===== src/rtl/if_fetch_stage_if.sv =====
// Instruction-memory read bus between the fetch stage (master) and imem (slave).
// One request is outstanding at a time; imem_addr is stable while imem_req is high.
interface if_fetch_stage_if #(
  parameter int ADDR_W = 16,
  parameter int DATA_W = 32
);
  logic              imem_req;
  logic [ADDR_W-1:0] imem_addr;
  logic              imem_ack;
  logic [DATA_W-1:0] imem_rdata;

  modport master (
    output imem_req,
    output imem_addr,
    input  imem_ack,
    input  imem_rdata
  );

  modport slave (
    input  imem_req,
    input  imem_addr,
    output imem_ack,
    output imem_rdata
  );
endinterface


===== src/rtl/if_fetch_stage.sv =====
// Instruction fetch stage: one outstanding imem read per PC, IF/ID register,
// one-entry hold buffer for decode back-pressure and drain of stale reads after a flush.
//
//   state    | meaning
//   ---------+---------------------------------------------------------
//   ST_WAIT  | read of current pc outstanding (pc frozen until accepted)
//   ST_HOLD  | fetched word buffered, decode stalled, no request
//   ST_DRAIN | read issued before a flush still in flight; data discarded
module if_fetch_stage #(
  parameter int                ADDR_W    = 16,
  parameter int                DATA_W    = 32,
  parameter logic [DATA_W-1:0] NOP_INSTR = '0
) (
  input  logic              clk,
  input  logic              rst_n,
  input  logic [ADDR_W-1:0] pc,
  output logic              pc_stall,
  input  logic              flush,
  input  logic              id_stall,
  output logic              if_valid,
  output logic [DATA_W-1:0] if_instr,
  output logic [ADDR_W-1:0] if_pc,
  if_fetch_stage_if.master  imem
);

  typedef enum logic [1:0] {ST_WAIT, ST_HOLD, ST_DRAIN} stateT;

  stateT             state;
  logic [ADDR_W-1:0] reqAddr;
  logic [ADDR_W-1:0] holdPc;
  logic [DATA_W-1:0] holdInstr;
  logic              accept;
  logic              stallComb;

  assign accept = ~id_stall | ~if_valid;

  assign imem.imem_req  = rst_n & (state != ST_HOLD);
  assign imem.imem_addr = (state == ST_DRAIN) ? reqAddr : pc;
  assign pc_stall       = ~rst_n | stallComb;

  always_comb begin
    stallComb = 1'b1;
    if (flush) begin
      stallComb = 1'b0;
    end else begin
      case (state)
        ST_WAIT: stallComb = ~(imem.imem_ack & accept);
        ST_HOLD: stallComb = ~accept;
        default: stallComb = 1'b1;
      endcase
    end
  end

  always_ff @(posedge clk or negedge rst_n) begin
    if (!rst_n) begin
      state     <= ST_WAIT;
      reqAddr   <= '0;
      holdPc    <= '0;
      holdInstr <= NOP_INSTR;
      if_valid  <= 1'b0;
      if_instr  <= NOP_INSTR;
      if_pc     <= '0;
    end else begin
      if (state == ST_WAIT) reqAddr <= pc;

      if (flush) begin
        // Branch target loads into pc this edge; anything fetched so far is stale.
        if_valid  <= 1'b0;
        if_instr  <= NOP_INSTR;
        holdPc    <= '0;
        holdInstr <= NOP_INSTR;
        case (state)
          ST_WAIT:  state <= imem.imem_ack ? ST_WAIT : ST_DRAIN;
          ST_HOLD:  state <= ST_WAIT;
          default:  state <= imem.imem_ack ? ST_WAIT : ST_DRAIN;
        endcase
      end else begin
        case (state)
          ST_WAIT: begin
            if (imem.imem_ack) begin
              if (accept) begin
                if_valid <= 1'b1;
                if_instr <= imem.imem_rdata;
                if_pc    <= pc;
              end else begin
                holdPc    <= pc;
                holdInstr <= imem.imem_rdata;
                state     <= ST_HOLD;
              end
            end else if (accept) begin
              if_valid <= 1'b0;
              if_instr <= NOP_INSTR;
            end
          end
          ST_HOLD: begin
            if (accept) begin
              if_valid  <= 1'b1;
              if_instr  <= holdInstr;
              if_pc     <= holdPc;
              holdInstr <= NOP_INSTR;
              state     <= ST_WAIT;
            end
          end
          default: begin
            if (imem.imem_ack) state <= ST_WAIT;
            if (accept) begin
              if_valid <= 1'b0;
              if_instr <= NOP_INSTR;
            end
          end
        endcase
      end
    end
  end

endmodule


===== src/flat_wrapper.sv =====
// flat-port wrapper written by rule: the top's interface ports become plain ports
module if_fetch_stage_flat 
#(
  parameter int                ADDR_W    = 16,
  parameter int                DATA_W    = 32,
  parameter logic [DATA_W-1:0] NOP_INSTR = '0
)
  (clk, rst_n, pc, pc_stall, flush, id_stall, if_valid, if_instr, if_pc, imem_imem_req, imem_imem_addr, imem_imem_ack, imem_imem_rdata);
  if_fetch_stage_if #(.ADDR_W(ADDR_W), .DATA_W(DATA_W)) imem_i ();
  input  logic clk;
  input  logic rst_n;
  input  logic [ADDR_W-1:0] pc;
  output logic pc_stall;
  input  logic flush;
  input  logic id_stall;
  output logic if_valid;
  output logic [DATA_W-1:0] if_instr;
  output logic [ADDR_W-1:0] if_pc;
  output wire logic [$bits(imem_i.imem_req)-1:0] imem_imem_req;
  output wire logic [$bits(imem_i.imem_addr)-1:0] imem_imem_addr;
  input wire logic [$bits(imem_i.imem_ack)-1:0] imem_imem_ack;
  input wire logic [$bits(imem_i.imem_rdata)-1:0] imem_imem_rdata;
  assign imem_imem_req = imem_i.imem_req;
  assign imem_imem_addr = imem_i.imem_addr;
  assign imem_i.imem_ack = imem_imem_ack;
  assign imem_i.imem_rdata = imem_imem_rdata;
  if_fetch_stage #(.ADDR_W(ADDR_W), .DATA_W(DATA_W), .NOP_INSTR(NOP_INSTR)) u_core (.clk(clk), .rst_n(rst_n), .pc(pc), .pc_stall(pc_stall), .flush(flush), .id_stall(id_stall), .if_valid(if_valid), .if_instr(if_instr), .if_pc(if_pc), .imem(imem_i));
endmodule

===== config.mk =====
export PLATFORM = ihp-sg13g2
export DESIGN_NAME = if_fetch_stage_flat
export DESIGN_NICKNAME = d
export VERILOG_FILES = /design/src/rtl/if_fetch_stage_if.sv /design/src/rtl/if_fetch_stage.sv /design/src/flat_wrapper.sv
export SDC_FILE = /design/constraint.sdc
export NUM_CORES = 1
export LEC_CHECK = 0
export ABC_AREA = 1
export BUFFER_PORTS_ARGS = -buffer_cell sg13g2_buf_2
export CORE_MARGIN = 20
export CORE_UTILIZATION = 39
export DETAILED_ROUTE_END_ITERATION = 7
export GPL_ROUTABILITY_DRIVEN = 0
export PLACE_DENSITY = 0.65
export SKIP_CTS_REPAIR_TIMING = 1
export SLEW_MARGIN = 0
export SYNTH_ARGS = -nofsm -noshare
export SYNTH_HDL_FRONTEND = slang
export SYNTH_SLANG_ARGS = --single-unit

===== constraint.sdc =====
create_clock -name clk -period 1.1 [get_ports clk]
set_input_delay 0.11 -clock clk [delete_from_list [all_inputs] [get_ports clk]]
set_output_delay 0.11 -clock clk [all_outputs]
set_load 0.02 [all_outputs]

==> run metrics, run 1 <==
average vias per placed instance between 5 and 6; accumulated negative setup slack -4000 ps; relative slew slack between 90% and 100%; # placed instances 1010; Antenna Violating Nets Remaining 0; total iterations of the first detailed-routing run 4; cell count of the worst reg-to-reg path 10; count of H-tree levels built during CTS 5; average size of a mapped cell between 10 and 15 sq um; Yosys warnings 1; number of antenna violations at the first check in global routing 0; failing checks fanout limit, setup timing; Worst setup SP type flip-flop; post-DP HPWL approximately 20 mm; Hold Startpoint imem_imem_rdata[18]; clock tree from TritonCTS done; final-report hold violation count 0; Switching Share 26.0%; time the worst path needs with I/O delays and setup 1230 ps; number of buffers created by CTS 49; Synthesized Nets between 800 and 900; FF+latch count, synth approximately 120; buffers from clock root to sink, at most 3; Final setup viols 61; DIE AREA 44700 sq um; clock input transition at the sequential cells of the worst setup and hold paths roughly 20 ps; Post-Layout Inst Area 15900 sq um; global-route total usage across every layer between 7 and 8%; count of boundary I/O pins 120; worst setup margin -131 ps; max-fanout violation count 1; number of global-route vias before repair 6117; reg-to-reg slack, setup -100 ps; PortBufs roughly 120; insertion delay to the later sink of the worst-skew pair between 300 and 400 ps; maximum fanout along the worst path 8; Switch Pwr 4.93 mW; critical path endpoint category output port; power density of the placed cells around 1200 nW/um^2; placed inst area 13200 sq um; setup repair after global routing missed its margin true; part of the Yosys area used for sequential elements between 40% and 50%; Gate power share between 20% and 30%; end of the worst register-to-register path u_core.holdInstr[1]; area of the mapped netlist around 11000 sq um; 1st-iter DRT viols between 200 and 250; worst hold endpoint u_core.holdInstr[18]; first-pass GRT wire length approximately 40 mm; initial cell density of the core roughly two fifths; top cell type's share of synthesized area 49.2%; kind of critical path flip-flop to output port; final routed DRC violation total 0; fraction of power consumed by the clock network 32.1%; total detailed-routing wirelength between 20 and 30 mm; total Metal3 wirelength after detailed routing between 10 and 15 mm; # diodes 0; largest voltage drop on the vdd net 23.6 mV; Hold Worst Slack roughly 6.5 ps; count of different cell masters after synthesis 17; data required time at the worst endpoint between 900 and 1000 ps; vertical die dimension 211 microns; post-synthesis to final-layout area growth 39.2%; Metal4 wire length 644 microns; Hold Crit Depth 5; Core Box Area 28400 sq um; routed vias between 6000 and 7000; largest net degree at the start of global routing 17; detail-routed net length per standard cell between 20 and 25 microns; biggest area consumer among synthesized cells sg13g2_dfrbpq_1; crit share post-route 112%; part of the power in registers a little over two fifths; static leakage power 903 nW; site row count 44; number of non-filler instances in the completed layout about 1100; length of routed wiring on Metal2 between 10 and 15 mm; core occupancy in the finished layout 56.1%; status complete, but fails checks; count of max-cap constraint violations 0; arrival time reported for the critical path endpoint ~1100 ps; internal power contribution ~14 mW; worst-case clock skew approximately 7 ps; share of cells above drive strength 1 between 30% and 40%; hold crit path type input pin to flip-flop; top achievable clock speed slightly above 800 MHz; Die Span X approximately 210 microns; main flop type after synthesis sg13g2_dfrbpq_1; largest cells by area after synthesis sg13g2_dfrbpq_1 (49%), sg13g2_nand2_1 (14%), sg13g2_nor2_1 (7.3%); CTS root buffer sg13g2_buf_8; Final Net Count roughly 1200; final-report max-slew violation count 0; R2R Path Start u_core.state[1]; Tapcells 0; count of mapped cells out of synthesis ~820; transition time of the tightest slew-check pin around 230 ps; total overflow reported by the global router 0; sinks on the clock net roughly 120
worst max-delay path by stage:
| stage | slack, ps | endpoint | cells past startpoint | startpoint |
|---|---|---|---|---|
| floorplan | 100 | u_core.holdInstr[10] | 10 | u_core.state[0] |
| global placement | -30 | u_core.if_instr[25] | 8 | u_core.state[0] |
| detailed placement | -80 | u_core.if_instr[6] | 8 | u_core.state[0] |
| CTS | -380 | pc_stall | 6 | u_core.state[0] |
| global route | -210 | imem_imem_addr[8] | 7 | u_core.state[0] |
| finish | -130 | imem_imem_addr[8] | 7 | u_core.state[0] |
cell families after synthesis:
| kind of cell | after synthesis | synth area share (%) |
|---|---|---|
| flops | 115 | 49.2 |
| simple gates | 517 | 36.6 |
| buf+inv | 108 | 7.81 |
| compound gates | 81 | 6.41 |
metal layers:
metal | track usage (%) | vias to the layer above | share of wire, %
Metal1 | - | 3239 | -
Metal2 | 18.9 | 2726 | 55
Metal3 | 12.7 | 85 | 42
Metal4 | 0.168 | 3 | 2.4
Metal5 | 0 | - | 0.17
area by class of cell:
class	instances	area, sq um
clock buffer	49	1500
sequential	115	5640
inverter	55	325
clock inverter	13	70.8
multi-input combinational	598	5070
fill	1605	12500
timing repair buffer	287	3330
registers in the layout, summed over array words and instances, names as in the netlist:
register / cells
u_core.holdInstr: 32
u_core.holdPc: 16
u_core.if_instr: 32
u_core.if_pc: 16
u_core.if_valid: 1
u_core.reqAddr: 16
u_core.state: 2
critical path, cell delays in order, from the launching register on:
cell,delay (ps)
sg13g2_dfrbpq_2,210
sg13g2_inv_4,40
sg13g2_nand2_2,110
sg13g2_buf_8,120
sg13g2_buf_1,80
sg13g2_nor2_2,60
sg13g2_a21oi_2,50
sg13g2_buf_8,100
stage by stage:
| step | setup WS [ps] | power (mW) |
|---|---|---|
| 5_1_grt | -209 | 19.8 |
| 6_report | -131 | 18.9 |
| 3_3_place_gp | -28.1 | 11.9 |
| 2_1_floorplan | 103 | 10.3 |
| 3_5_place_dp | -77.6 | 12.0 |
| 4_1_cts | -381 | 18.1 |
synth_stat cells, types with 3 or more instances:
cell type        number
sg13g2_inv_2          3
sg13g2_buf_8          8
sg13g2_inv_1         51
sg13g2_buf_1         23
sg13g2_nand2_2       63
sg13g2_buf_2         18
sg13g2_nor2_1       116
sg13g2_a21oi_1       48
sg13g2_buf_4          4
sg13g2_nor2b_1       34
sg13g2_nand3_1       70
sg13g2_nand2_1      228
sg13g2_o21ai_1       33
sg13g2_dfrbpq_1     115
sg13g2_nor2_2         5
power by group through the flow:
stage	clock network (mW)	registers [mW]	logic [mW]
3_5_place_dp	0	7.96	4.03
4_1_cts	6.12	7.92	4.04
3_3_place_gp	0	7.94	3.98
6_report	6.07	7.94	4.91
5_1_grt	6.38	8.05	5.38
2_1_floorplan	0	8.09	2.22
cells in the final DEF, fill, tap and decap left out, drive strengths merged:
master,n
a21oi,48
inv,68
nor2,121
dfrbpq,115
o21ai,33
nand3,70
buf,316
nor2b,35
nand2,291
dlygate4sd3,20
(Power assumes the default switching activity.)
==> run 2: changes to the inputs <==
CTS_BUF_LIST = sg13g2_buf_8   (was default)
==> run metrics, run 2 (synthesized netlist as in run 1, its figures left out) <==
max-fanout violation count 1; average vias per placed instance 5.40; final routed DRC violation total 0; number of global-route vias before repair a little over 6000; worst slack at placement -77.6 ps; number of antenna violations at the first check in global routing 0; largest registers u_core.holdInstr (32), u_core.if_instr (32); setup repair after global routing missed its margin true; buffers from clock root to sink, at most 3; worst setup margin -72.8 ps; largest voltage drop on the vdd net 26.6 mV; total power 17.7 mW; total iterations of the first detailed-routing run 4; first-pass GRT wire length about 40 mm; placed inst area 13200 sq um; number of non-filler instances in the completed layout about 1100; kind of critical path flip-flop to output port; time the worst path needs with I/O delays and setup 1170 ps; count of boundary I/O pins 120; insertion delay to the later sink of the worst-skew pair about 300 ps; CTS root buffer sg13g2_buf_8; worst-case clock skew roughly 5.8 ps; share of cells above drive strength 1 between 30% and 40%; critical path endpoint category output port; sinks on the clock net approximately 120; clock input transition at the sequential cells of the worst setup and hold paths roughly 20 ps; # diodes 0; post-DP HPWL 20.2 mm; core occupancy in the finished layout a little over half; clock tree from TritonCTS done; global-route total usage across every layer roughly 7.7%; static leakage power ~920 nW; maximum fanout along the worst path 4; PortBufs between 100 and 150; final-report max-slew violation count 0; multi-input logic area 5020 sq um; Worst setup SP type flip-flop; DIE AREA 44700 sq um; failing checks fanout limit, setup timing; Tapcells 0; most frequent cells in the layout sg13g2_nand2_1 (221), sg13g2_buf_2 (146), sg13g2_dfrbpq_1 (113); # placed instances just over 1000; initial cell density of the core between 40 and 50%; FF/Latch Area around 5600 sq um; detail-routed net length per standard cell 24.2 microns; commonest non-fill, non-tap cell in the layout sg13g2_nand2_1; top achievable clock speed 853 MHz; total overflow reported by the global router 0; accumulated negative setup slack -2080 ps; crit share post-route 107%; hold crit path type input pin to flip-flop; post-synthesis to final-layout area growth 34.7%; Die Span X roughly 210 microns; number of buffers created by CTS 49; transition time of the tightest slew-check pin roughly 230 ps; Final setup viols 60; Fill cells about 1700; Final Net Count ~1100; routed vias 5976; Antenna Violating Nets Remaining 0; arrival time reported for the critical path endpoint around 1100 ps; count of max-cap constraint violations 0; Post-Layout Inst Area 15400 sq um; Core Box Area about 28000 sq um; power density of the placed cells between 1000 and 1500 nW/um^2; vertical die dimension between 200 and 250 microns; largest net degree at the start of global routing 17; total detailed-routing wirelength approximately 27 mm; 1st-iter DRT viols roughly 270; count of H-tree levels built during CTS 5; site row count 44; final-report hold violation count 0; relative slew slack a little over 90%; status complete, but fails checks; data required time at the worst endpoint a little under 1000 ps; Hold Worst Slack between 10 and 15 ps
==> run 2: changes by cell type in the layout (fill, tap and decap cells not counted), sizes merged <==
cell,previous run,this run
dlygate4sd3,20,13
buf,316,313
==> run 2: per-layer routing <==
layer   routed length, microns  part of all wire, %  vias up  global-route usage, %
Metal5                      14                0.052        -                      0
Metal1                       -                    -     3215                      -
Metal2                   14700                   55     2676                   18.9
Metal3                   11500                   43       82                   12.6
Metal4                     546                  2.0        3                  0.168
==> run 2: final cells by class <==
type	instances	area share, %
clock buffers	49	7.49
repair buffers	277	20.9
clock inverters	13	0.458
inverters	55	2.10
multi-input cells	598	32.5
flip-flops and latches	115	36.5
==> run 2: where the power goes <==
group	internal (mW)	switching, mW	total (mW)
registers	7.40	0.533	7.93
clock network	3.29	1.56	4.85
logic	2.25	2.64	4.89
total	12.9	4.74	17.7
==> run 2: critical path, stage by stage (launching register included) <==
cell and delay [ps]:
sg13g2_dfrbpq_2 210, sg13g2_buf_1 100, sg13g2_buf_1 80, sg13g2_nor2_2 140, sg13g2_buf_8 120, sg13g2_nor2b_2 40
sg13g2_buf_8 80
==> run 2: path summary, 6_finish.rpt <==
check                      depth (start not counted)                  from  slack, ps              endpoint
min reg2reg                                        2  u_core.holdInstr[28]        280  u_core.holdInstr[28]
max in group asynchronous                          3                 rst_n        630  u_core.holdInstr[18]
min in group asynchronous                          1                 rst_n         60    u_core.if_instr[9]
max                                                6       u_core.state[1]        -70         imem_imem_req
min                                                3                 pc[2]         10      u_core.holdPc[2]
max reg2reg                                       10       u_core.state[1]        -60   u_core.holdInstr[1]
==> run 3: changes to the inputs <==
ABC_AREA = 0   (was 1)
==> run metrics, run 3 <==
Yosys warnings 1; Final Net Count 900; max-fanout violation count 1; initial cell density of the core 40.5%; final-report max-slew violation count 0; internal power contribution roughly 10 mW; 1st-iter DRT viols about 230; part of the Yosys area used for sequential elements a little over 50%; Switching Share 18.9%; largest registers u_core.holdInstr (32), u_core.if_instr (32); final-report hold violation count 0; crit-path most repeated cell sg13g2_buf_8; total iterations of the first detailed-routing run 4; site row count 43; largest voltage drop on the vdd net between 15 and 20 mV; share of cells above drive strength 1 approximately a quarter; # diodes 0; DIE AREA between 40000 and 50000 sq um; most frequent cells in the layout sg13g2_buf_2 (139), sg13g2_dfrbpq_1 (112), sg13g2_o21ai_1 (99); largest cells by area after synthesis sg13g2_dfrbpq_1 (51%), sg13g2_mux2_1 (13%), sg13g2_o21ai_1 (8.1%); main flop type after synthesis sg13g2_dfrbpq_1; setup repair after global routing missed its margin true; time the worst path needs with I/O delays and setup 1170 ps; crit share post-route 107%; number of global-route vias before repair roughly 5400; biggest area consumer among synthesized cells sg13g2_dfrbpq_1; count of mapped cells out of synthesis 603; vertical die dimension ~210 microns; worst-case clock skew 10.3 ps; data required time at the worst endpoint 990 ps; routed vias roughly 5200; average vias per placed instance a little over 6; count of H-tree levels built during CTS 5; critical path endpoint category output port; Fill cells around 1500; category of cells accounting for the largest share of critical-path delay buffers and inverters; arrival time reported for the critical path endpoint 1060 ps; sequence of cells on the critical path inv_4 -> nor2_2 -> buf_8 -> mux2_1 -> buf_8; count of boundary I/O pins between 100 and 150; sinks on the clock net roughly 120; kind of critical path flip-flop to output port; maximum fanout along the worst path 8; status complete, but fails checks; static leakage power just over 900 nW; top cell type's share of synthesized area between 50% and 60%; cell at the slowest stage of the critical path sg13g2_dfrbpq_2; commonest non-fill, non-tap cell in the layout sg13g2_buf_2; transition time of the tightest slew-check pin about 220 ps; largest net degree at the start of global routing 17; average size of a mapped cell 18.3 sq um; Antenna Violating Nets Remaining 0; post-DP HPWL approximately 18 mm; first-pass GRT wire length 36.8 mm; relative slew slack 91.3%; FF/Latch Area 5640 sq um; Gate power share 10.9%; Hold Worst Slack 30.0 ps; detail-routed net length per standard cell between 20 and 30 microns; total power 12.3 mW; Worst setup SP type flip-flop; number of buffers created by CTS 49; most used standard cells in the synthesized netlist sg13g2_dfrbpq_1 (115), sg13g2_o21ai_1 (99), sg13g2_nor2b_1 (97); final routed DRC violation total 0; insertion delay to the later sink of the worst-skew pair around 300 ps; top achievable clock speed ~850 MHz; Final setup viols 28; fraction of power consumed by the clock network about two fifths; buffers from clock root to sink, at most 3; total detailed-routing wirelength 24.5 mm; FF+latch count, synth 115; multi-input logic area ~4600 sq um; clock tree from TritonCTS done; global-route total usage across every layer under 10%; total overflow reported by the global router 0; crit-path max cell delay roughly 210 ps; Switch Pwr between 2 and 2.5 mW; hold crit path type input pin to flip-flop; PortBufs roughly 120; Die Span X ~210 microns; count of max-cap constraint violations 0; part of the power in registers between 40 and 50%; Synthesized Nets 656; count of different cell masters after synthesis 22; failing checks fanout limit, setup timing; number of antenna violations at the first check in global routing 0; most frequently used cell type in the post-synthesis netlist sg13g2_dfrbpq_1; Core Box Area around 27000 sq um; clock input transition at the sequential cells of the worst setup and hold paths 20 ps; power density of the placed cells approximately 870 nW/um^2; area of the mapped netlist around 11000 sq um; CTS root buffer sg13g2_buf_8; Critical path buffers and inverters 3; post-synthesis to final-layout area growth 28.0%; worst setup margin -74.2 ps; Tapcells 0
-- run 3: changes by cell type in the layout (fill, tap and decap cells not counted), moves of 70 or more --
cell / previous run / this run
sg13g2_mux2_1: 0 / 80
sg13g2_nand2_2: 70 / 0
sg13g2_nand3_1: 70 / 0
sg13g2_nor2_1: 112 / 3
sg13g2_nand2_1: 221 / 1
-- run 3: worst paths after layout --
kind | start | to | slack (ps) | cells after the start
setup / recovery | u_core.state[1] | imem_imem_addr[14] | -70 | 5
hold / removal | pc[3] | u_core.reqAddr[3] | 30 | 2
setup reg to reg | u_core.if_valid | u_core.if_pc[5] | -10 | 6
hold reg to reg | u_core.if_instr[13] | u_core.if_instr[13] | 290 | 2
max in group asynchronous | rst_n | u_core.reqAddr[7] | 550 | 3
min in group asynchronous | rst_n | u_core.if_instr[19] | 220 | 2
-- run 3: metal layers --
metal / wire, microns / global-route usage (%) / vias to the layer above
Metal1: - / - / 2692
Metal2: 12700 / 17.9 / 2408
Metal3: 11200 / 12.5 / 76
Metal4: 571 / 0.0517 / 2
Metal5: 22 / 0 / -
-- run 3: through the flow --
step	area [sq um]	setup TNS [ps]	setup WS, ps	instances	utilization, %
5_1_grt	14200	-3380	-151	858	51.8
3_3_place_gp	12600	-998	-74.3	777	46.1
2_1_floorplan	11100	0	81.1	603	-
6_report	14200	-888	-74.2	858	51.8
4_1_cts	13800	-5140	-211	839	50.6
3_5_place_dp	12600	-2250	-165	777	46.1
-- run 3: logic make-up after synthesis --
| family | share of synthesized area [%] |
|---|---|
| AO/OA/AOI/OAI | 11.3 |
| buffers and inverters | 7.37 |
| flip-flops | 50.9 |
| multiplexers | 13.1 |
| AND/OR/NAND/NOR | 17.2 |
-- run 3: final cells by class --
type / instances / area share [%]
Sequential cell: 115 / 39.8
Multi-Input combinational cell: 389 / 32.8
Inverter: 34 / 1.35
Clock buffer: 49 / 8.16
Timing Repair Buffer: 258 / 17.4
Clock inverter: 13 / 0.500
-- run 3: power by group through the flow --
stage,combinational (mW),clock (mW),sequential (mW)
finish,1.34,4.81,6.14
detailed placement,1.28,0,6.18
global placement,1.26,0,6.18
CTS,1.29,4.87,6.15
global route,1.45,5.13,6.17
floorplan,0.632,0,6.26
